[config.mk]
export PLATFORM = asap7
export DESIGN_NAME = bus_memory_responder
export DESIGN_NICKNAME = d
export VERILOG_FILES = /design/src/rtl/bus_memory_responder_pkg.sv /design/src/rtl/bus_memory_responder_storage.sv /design/src/rtl/bus_memory_responder.sv
export SDC_FILE = /design/constraint.sdc
export NUM_CORES = 2
export LEC_CHECK = 0
export ABC_AREA = 1
export BUFFER_PORTS_ARGS = -buffer_cell BUFx2_ASAP7_75t_R
export CAP_MARGIN = 30
export CORE_AREA = 0.5 0.5 66 66.2
export CORNER = BC
export DETAILED_ROUTE_END_ITERATION = 8
export DIE_AREA = 0 0 66.5 66.7
export SYNTH_ARGS = -nofsm -noshare
export SYNTH_HDL_FRONTEND = slang
export SYNTH_HIERARCHICAL = 1
export SYNTH_MINIMUM_KEEP_SIZE = 0
export SYNTH_SLANG_ARGS = --single-unit
[constraint.sdc]
# times in ps, capacitances in fF
create_clock -name clock -period 445 [get_ports clock]
set_input_delay 89 -clock clock [delete_from_list [all_inputs] [get_ports clock]]
set_output_delay 89 -clock clock [all_outputs]
set_load 5 [all_outputs]
[src/rtl/bus_memory_responder_pkg.sv]
// Shared types and constants for the bus memory responder.
package internal_defines;

  typedef enum logic [1:0] {
    IDLE = 2'd0,
    WAIT = 2'd1,
    RESP = 2'd2
  } resp_state_t;

  localparam logic [7:0] IO_ADDR_DEFAULT = 8'hFF;

endpackage

[src/rtl/bus_memory_responder_storage.sv]
// Byte-wide storage array: synchronous write, asynchronous read, cleared on reset.
module responder_storage #(
  parameter int DEPTH = 256
) (
  input  logic       clock,
  input  logic       reset,
  input  logic       we_i,
  input  logic [7:0] addr_i,
  input  logic [7:0] wdata_i,
  output logic [7:0] rdata_o
);

  localparam int AW = (DEPTH > 1) ? $clog2(DEPTH) : 1;

  logic [7:0]    mem_q [DEPTH];
  logic          in_range;
  logic [AW-1:0] idx;

  // Addresses past the end of a short array are never touched and read as zero.
  assign in_range = ({1'b0, addr_i} < 9'(DEPTH));
  assign idx      = addr_i[AW-1:0];
  assign rdata_o  = in_range ? mem_q[idx] : 8'h00;

  always_ff @(posedge clock) begin
    if (reset) begin
      for (int i = 0; i < DEPTH; i++) mem_q[i] <= 8'h00;
    end else if (we_i && in_range) begin
      mem_q[idx] <= wdata_i;
    end
  end

endmodule

[src/rtl/bus_memory_responder.sv]
// Responder for CPU data-memory byte requests with configurable wait states
// and a memory-mapped output latch.
module bus_memory_responder
  import internal_defines::*;
#(
  parameter int         DEPTH       = 256,
  parameter int         WAIT_CYCLES = 2,
  parameter logic [7:0] IO_ADDR     = IO_ADDR_DEFAULT
) (
  input  logic       clock,
  input  logic       reset,
  input  logic       req_valid,
  output logic       req_ready,
  input  logic       req_write,
  input  logic [7:0] req_addr,
  input  logic [7:0] req_wdata,
  output logic       resp_valid,
  input  logic       resp_ready,
  output logic [7:0] resp_rdata,
  output logic [7:0] io_out,
  output logic       io_strobe,
  output logic       busy
);

  localparam int CW = (WAIT_CYCLES > 1) ? $clog2(WAIT_CYCLES) : 1;

  resp_state_t state_q, state_d;
  logic [CW-1:0] cnt_q, cnt_d;
  logic          hold_write_q, hold_write_d;
  logic [7:0]    hold_addr_q, hold_addr_d;
  logic [7:0]    hold_wdata_q, hold_wdata_d;
  logic [7:0]    rdata_q, rdata_d;
  logic [7:0]    io_q, io_d;
  logic          strobe_q, strobe_d;

  logic          acc_write;
  logic [7:0]    acc_addr;
  logic [7:0]    acc_wdata;
  logic          acc_is_io;
  logic          do_access;
  logic          store_we;
  logic [7:0]    store_rdata;

  // With zero wait states the access happens on the accept edge, so it must
  // use the live request rather than the holding registers.
  assign acc_write = (state_q == IDLE) ? req_write : hold_write_q;
  assign acc_addr  = (state_q == IDLE) ? req_addr  : hold_addr_q;
  assign acc_wdata = (state_q == IDLE) ? req_wdata : hold_wdata_q;
  assign acc_is_io = (acc_addr == IO_ADDR);

  responder_storage #(.DEPTH(DEPTH)) u_storage (
    .clock   (clock),
    .reset   (reset),
    .we_i    (store_we),
    .addr_i  (acc_addr),
    .wdata_i (acc_wdata),
    .rdata_o (store_rdata)
  );

  always_comb begin
    state_d      = state_q;
    cnt_d        = cnt_q;
    hold_write_d = hold_write_q;
    hold_addr_d  = hold_addr_q;
    hold_wdata_d = hold_wdata_q;
    rdata_d      = rdata_q;
    io_d         = io_q;
    strobe_d     = 1'b0;
    do_access    = 1'b0;
    store_we     = 1'b0;

    case (state_q)
      IDLE: begin
        if (req_valid) begin
          hold_write_d = req_write;
          hold_addr_d  = req_addr;
          hold_wdata_d = req_wdata;
          if (WAIT_CYCLES == 0) begin
            do_access = 1'b1;
            state_d   = RESP;
          end else begin
            cnt_d   = CW'(WAIT_CYCLES - 1);
            state_d = WAIT;
          end
        end
      end
      WAIT: begin
        if (cnt_q == '0) begin
          do_access = 1'b1;
          state_d   = RESP;
        end else begin
          cnt_d = cnt_q - 1'b1;
        end
      end
      RESP: begin
        if (resp_ready) state_d = IDLE;
      end
      default: state_d = IDLE;
    endcase

    if (do_access) begin
      if (acc_write) begin
        rdata_d = acc_wdata;
        if (acc_is_io) begin
          io_d     = acc_wdata;
          strobe_d = 1'b1;
        end else begin
          store_we = 1'b1;
        end
      end else begin
        rdata_d = acc_is_io ? io_q : store_rdata;
      end
    end
  end

  always_ff @(posedge clock) begin
    if (reset) begin
      state_q      <= IDLE;
      cnt_q        <= '0;
      hold_write_q <= 1'b0;
      hold_addr_q  <= 8'h00;
      hold_wdata_q <= 8'h00;
      rdata_q      <= 8'h00;
      io_q         <= 8'h00;
      strobe_q     <= 1'b0;
    end else begin
      state_q      <= state_d;
      cnt_q        <= cnt_d;
      hold_write_q <= hold_write_d;
      hold_addr_q  <= hold_addr_d;
      hold_wdata_q <= hold_wdata_d;
      rdata_q      <= rdata_d;
      io_q         <= io_d;
      strobe_q     <= strobe_d;
    end
  end

  assign req_ready  = (state_q == IDLE);
  assign resp_valid = (state_q == RESP);
  assign busy       = (state_q != IDLE);
  assign resp_rdata = rdata_q;
  assign io_out     = io_q;
  assign io_strobe  = strobe_q;

endmodule

==> results.md <==
Timing:
- The headroom to the max-slew limit is 25.87%.
- Final hold analysis gives a worst-case slack of 31.11 ps.
- The maximum clock frequency is between 2000 and 2500 MHz.
- The number of hold violations in the final report is 0.
- Once routing completed, OpenROAD measured the worst setup slack at -0.8201 ps.
- The final-report setup violation count is 1.
- In the finished design, the share of the clock period the worst path needs comes to 100.2%.
- The worst path in the final design needs a cycle of between 400 and 500 ps, including I/O delays and setup.
- The number of max-slew violations in the final report came to 0.
- The accumulated negative setup slack is -0.8201 ps.
- The transition time of the tightest slew-check pin is approximately 240 ps.
- Across the routed clock network, the largest skew measured is 13.34 ps.

Synth:
- The post-synthesis instance area is 1494 sq um.
- Sequential cells were found to cover 40.70% of the synthesized design area.
- The leading area contributor after synthesis is DFFHQNx1.
- By area the synthesized netlist is led by DFFHQNx1, AO32x1, NOR2x1, OAI21x1, AOI21x1.
- The register bit count reported by yosys is 2085.
- The share of the synthesized area in the top cell type is slightly above 40%.
- After synthesis, the netlist uses 28 different library cells.
- The post-synthesis instance total is 11980.
- The net count after synthesis is 12000.
- The mean instance size in the synthesized netlist is between 0.1 and 0.15 sq um.
- The total of warnings raised by yosys is 33.

Critical path:
- The category of the most critical setup path is register to register.
- The register-to-register setup slack is -0.8 ps.
- The arrival time at the worst endpoint is ~520 ps.
- The worst setup path is launched from a register.
- The category of the worst setup path capture point is a register.
- STA puts the critical path data required time at roughly 520 ps.
- The peak fanout along the critical path is 38.

Power and ir drop:
- For this design the ratio of total power to cell area is ~10000 nW/um^2.
- In this run the power spent charging and discharging nets is 0.004317 W.
- The total power is around 0.016 W.
- Combinational logic burns 13.3% of the power.
- IR analysis of the VDD net gives a maximum drop of 5.346 mV.
- The net switching share of the total power is ~27%.
- The static leakage power is approximately 940 nW.
- Cell internal power was estimated by the tool at between 0.01 and 0.015 W.
- The part of the total power dissipated in the clock network is between 40% and 50%.
- The share of power burned in registers is 45.0%.

Global routing:
- The wire length of the first global-routing pass is roughly 56000 um.
- The overall fraction of global-route tracks in use is between 10% and 20%.
- The via count of the first global-routing pass is between 90000 and 100k.
- Global routing finished with a remaining overflow of 0.
- Entering global routing, the biggest net connects approximately 80 pins.

Layout:
- The area taken by flip-flops and latches is approximately 610 sq um.
- The repair_antennas step left the layout with diodes totalling 0.
- After filler insertion, the fill cell instance count of the layout stands at between 20000 and 25000.
- The share of post-route cells with drive strength above 1 is under 10%.
- The number of nets in the layout is between 10000 and 15000.
- The area taken by multi-input logic gates is 701.2 sq um.
- The library cell used most frequently in the layout, excluding fill and tap cells, is NOR2x1.
- The library cells used most frequently in the layout, excluding fill and tap cells, are NOR2x1, INVx1, DFFHQNx1.
- For this run, the share of the core covered by cells in the final layout is 36.44%.
- From synthesis to final layout, the design area changed by 4.750%.

CTS:
- The number of clock buffers added by TritonCTS is ~100.
- Counting along the longest clock path gives a buffer depth of 3.
- CTS saw approximately 2100 sinks.
- The CTS tree is done.
- The clock edge transition at the registers on the reported setup and hold paths is roughly 15 ps.
- In this run the post-CTS setup repair buffer count came out at 0.
- The later pin in the worst-skew pair is clocked with a latency of around 94 ps.
- The master cell of the clock root buffer is BUFx16f.
- The H-tree generated during clock tree synthesis spans 3 levels.

Floorplan:
- The height of the die is approximately 67 um.
- The number of placed I/O pins is roughly 40.
- The initial utilization of the core area, before any placement, comes to approximately a third.
- The number of core rows is 243.
- From left edge to right edge, the die measures around 67 um.
- The floorplan die area is between 4000 and 5000 sq um.
- The core region is around 4300 sq um.

Status:
- The run finished, with violations left.
- The final reports fail on setup timing.

Routing:
- The first TritonRoute pass finished after 6 iterations.
- The violation count after the first detailed-route iteration is ~3000.
- The detail route stage leaves a number of antenna-violating nets equal to 0.
- The detailed-route via count is ~110k.
- Dividing the detail-routed wire length by the instance count gives approximately 3.1 um.
- The final routed DRC violation total is 0.
- The final wirelength is ~40000 um.
- In the routed layout, each cell is associated on average with a via count of about 8.7.

Place:
- Detailed placement finished with a half-perimeter wire length of about 26000 um.
- The count of buffers inserted at the top-level ports is 40.
- The congestion estimate from routability-driven global placement came to slightly below 0.6.

Run:
- The number of max-cap violations is 0.

Min path:
- The min-delay analysis places its worst path in the category input pin to register.
-- stage by stage --
stage | cell area, sq um | setup WS [ps] | cells
2_1_floorplan | 1494 | 110.1 | 11980
3_3_place_gp | 1500 | 7.316 | 12240
3_5_place_dp | 1501 | 9.057 | 12240
4_1_cts | 1564 | 1.844 | 12470
5_1_grt | 1565 | -4.903 | 12470
6_report | 1565 | -0.8201 | 12470
-- cell families (layout without fill, tap and decap cells) --
family	after synthesis	after routing	share of synthesized area, %
AND/OR/NAND/NOR	2533	2533	14.98
buffers and inverters	3295	3048	12.57
AO/OA/AOI/OAI	4070	4070	31.75
flip-flops	2085	2085	40.70
-- registers in the layout, summed over array words and instances, names as in the netlist --
signal and count:
cnt_q 1, hold_write_q 1, hold_addr_q 8, resp_rdata 8, u_storage/mem_q 2048, io_strobe 1, state_q 2, hold_wdata_q 8
io_out 8
-- power by group through the flow --
stage	clock network, W	logic (W)	registers [W]
2_1_floorplan	0	0.00163	0.00732
3_3_place_gp	0	0.00207	0.00732
3_5_place_dp	0	0.00206	0.00732
4_1_cts	0.00659	0.00207	0.00708
5_1_grt	0.00678	0.00215	0.00706
6_report	0.00655	0.00208	0.00707
-- final timing paths --
| kind | startpoint | endpoint | cells past startpoint |
|---|---|---|---|
| min reg2reg | u_storage/mem_q[255][7] | u_storage/mem_q[255][7] | 2 |
| max reg2reg | state_q[1] | resp_rdata[4] | 18 |
| max | state_q[1] | resp_rdata[4] | 18 |
| min | req_addr[2] | hold_addr_q[2] | 3 |
-- layer usage --
metal  global-route usage (%)  vias up  wire, um
M7                    0.05780        -        25
M6                          0        4         3
M5                      1.035        6       523
M4                      1.171      362      3447
M3                      21.21     5988     19620
M2                      25.62    61620     15420
M1                          -    40280         -
-- cell usage after synthesis --
library cell  number
BUFx3            175
AND3x1            19
AOI21x1          960
AO21x1            19
NAND2x1           81
OAI21x1         1016
BUFx4f            11
BUFx6f            42
NAND3x1            1
BUFx5             24
BUFx2            897
AOI22x1            8
OA211x2           18
NAND3x2            7
NOR2x1          2403
OR2x2              1
INVx2              3
AO32x1          2048
INVx1           2099
OA21x2             1
INVx3              2
DFFHQNx1        2085
AND2x2            10
BUFx4             36
NOR2x2             1
BUFx12f            3
NAND2x2           10
INVx5              3
-- critical path, cell delays in order, from the launching register on --
cell and delay (ps):
DFFHQNx2 54, BUFx3 32, NAND3x2 21, NAND2x2 18
INVx11 19, BUFx12f 30, BUFx6f 22, OAI21x1 13
AOI21x1 12, NOR2x1 18, AOI21x1 13, NOR2x1 17
AOI21x1 12, NOR2x1 21, NAND2x1 17, INVx1 11
AOI21x1 10, NAND2x1 10, AOI21x1 9
-- cell type report --
| cell class | instances | share of cell area (%) |
|---|---|---|
| multi-input combinational | 6603 | 44.81 |
| sequential | 2085 | 38.85 |
| inverter | 2107 | 5.931 |
| timing repair buffer | 748 | 5.118 |
| clock buffer | 166 | 3.680 |
| tap | 731 | 1.362 |
| clock inverter | 27 | 0.2488 |
-- what timing repair did --
| action | 4_1_cts | 5_1_grt |
|---|---|---|
| hold buffers | 30 | 0 |
| setup endpoints to repair | 0 | 78 |
| gates resized for setup | 0 | 11 |
| hold endpoints to repair | 24 | 0 |
Note: power is estimated with default switching activity, not from simulation.
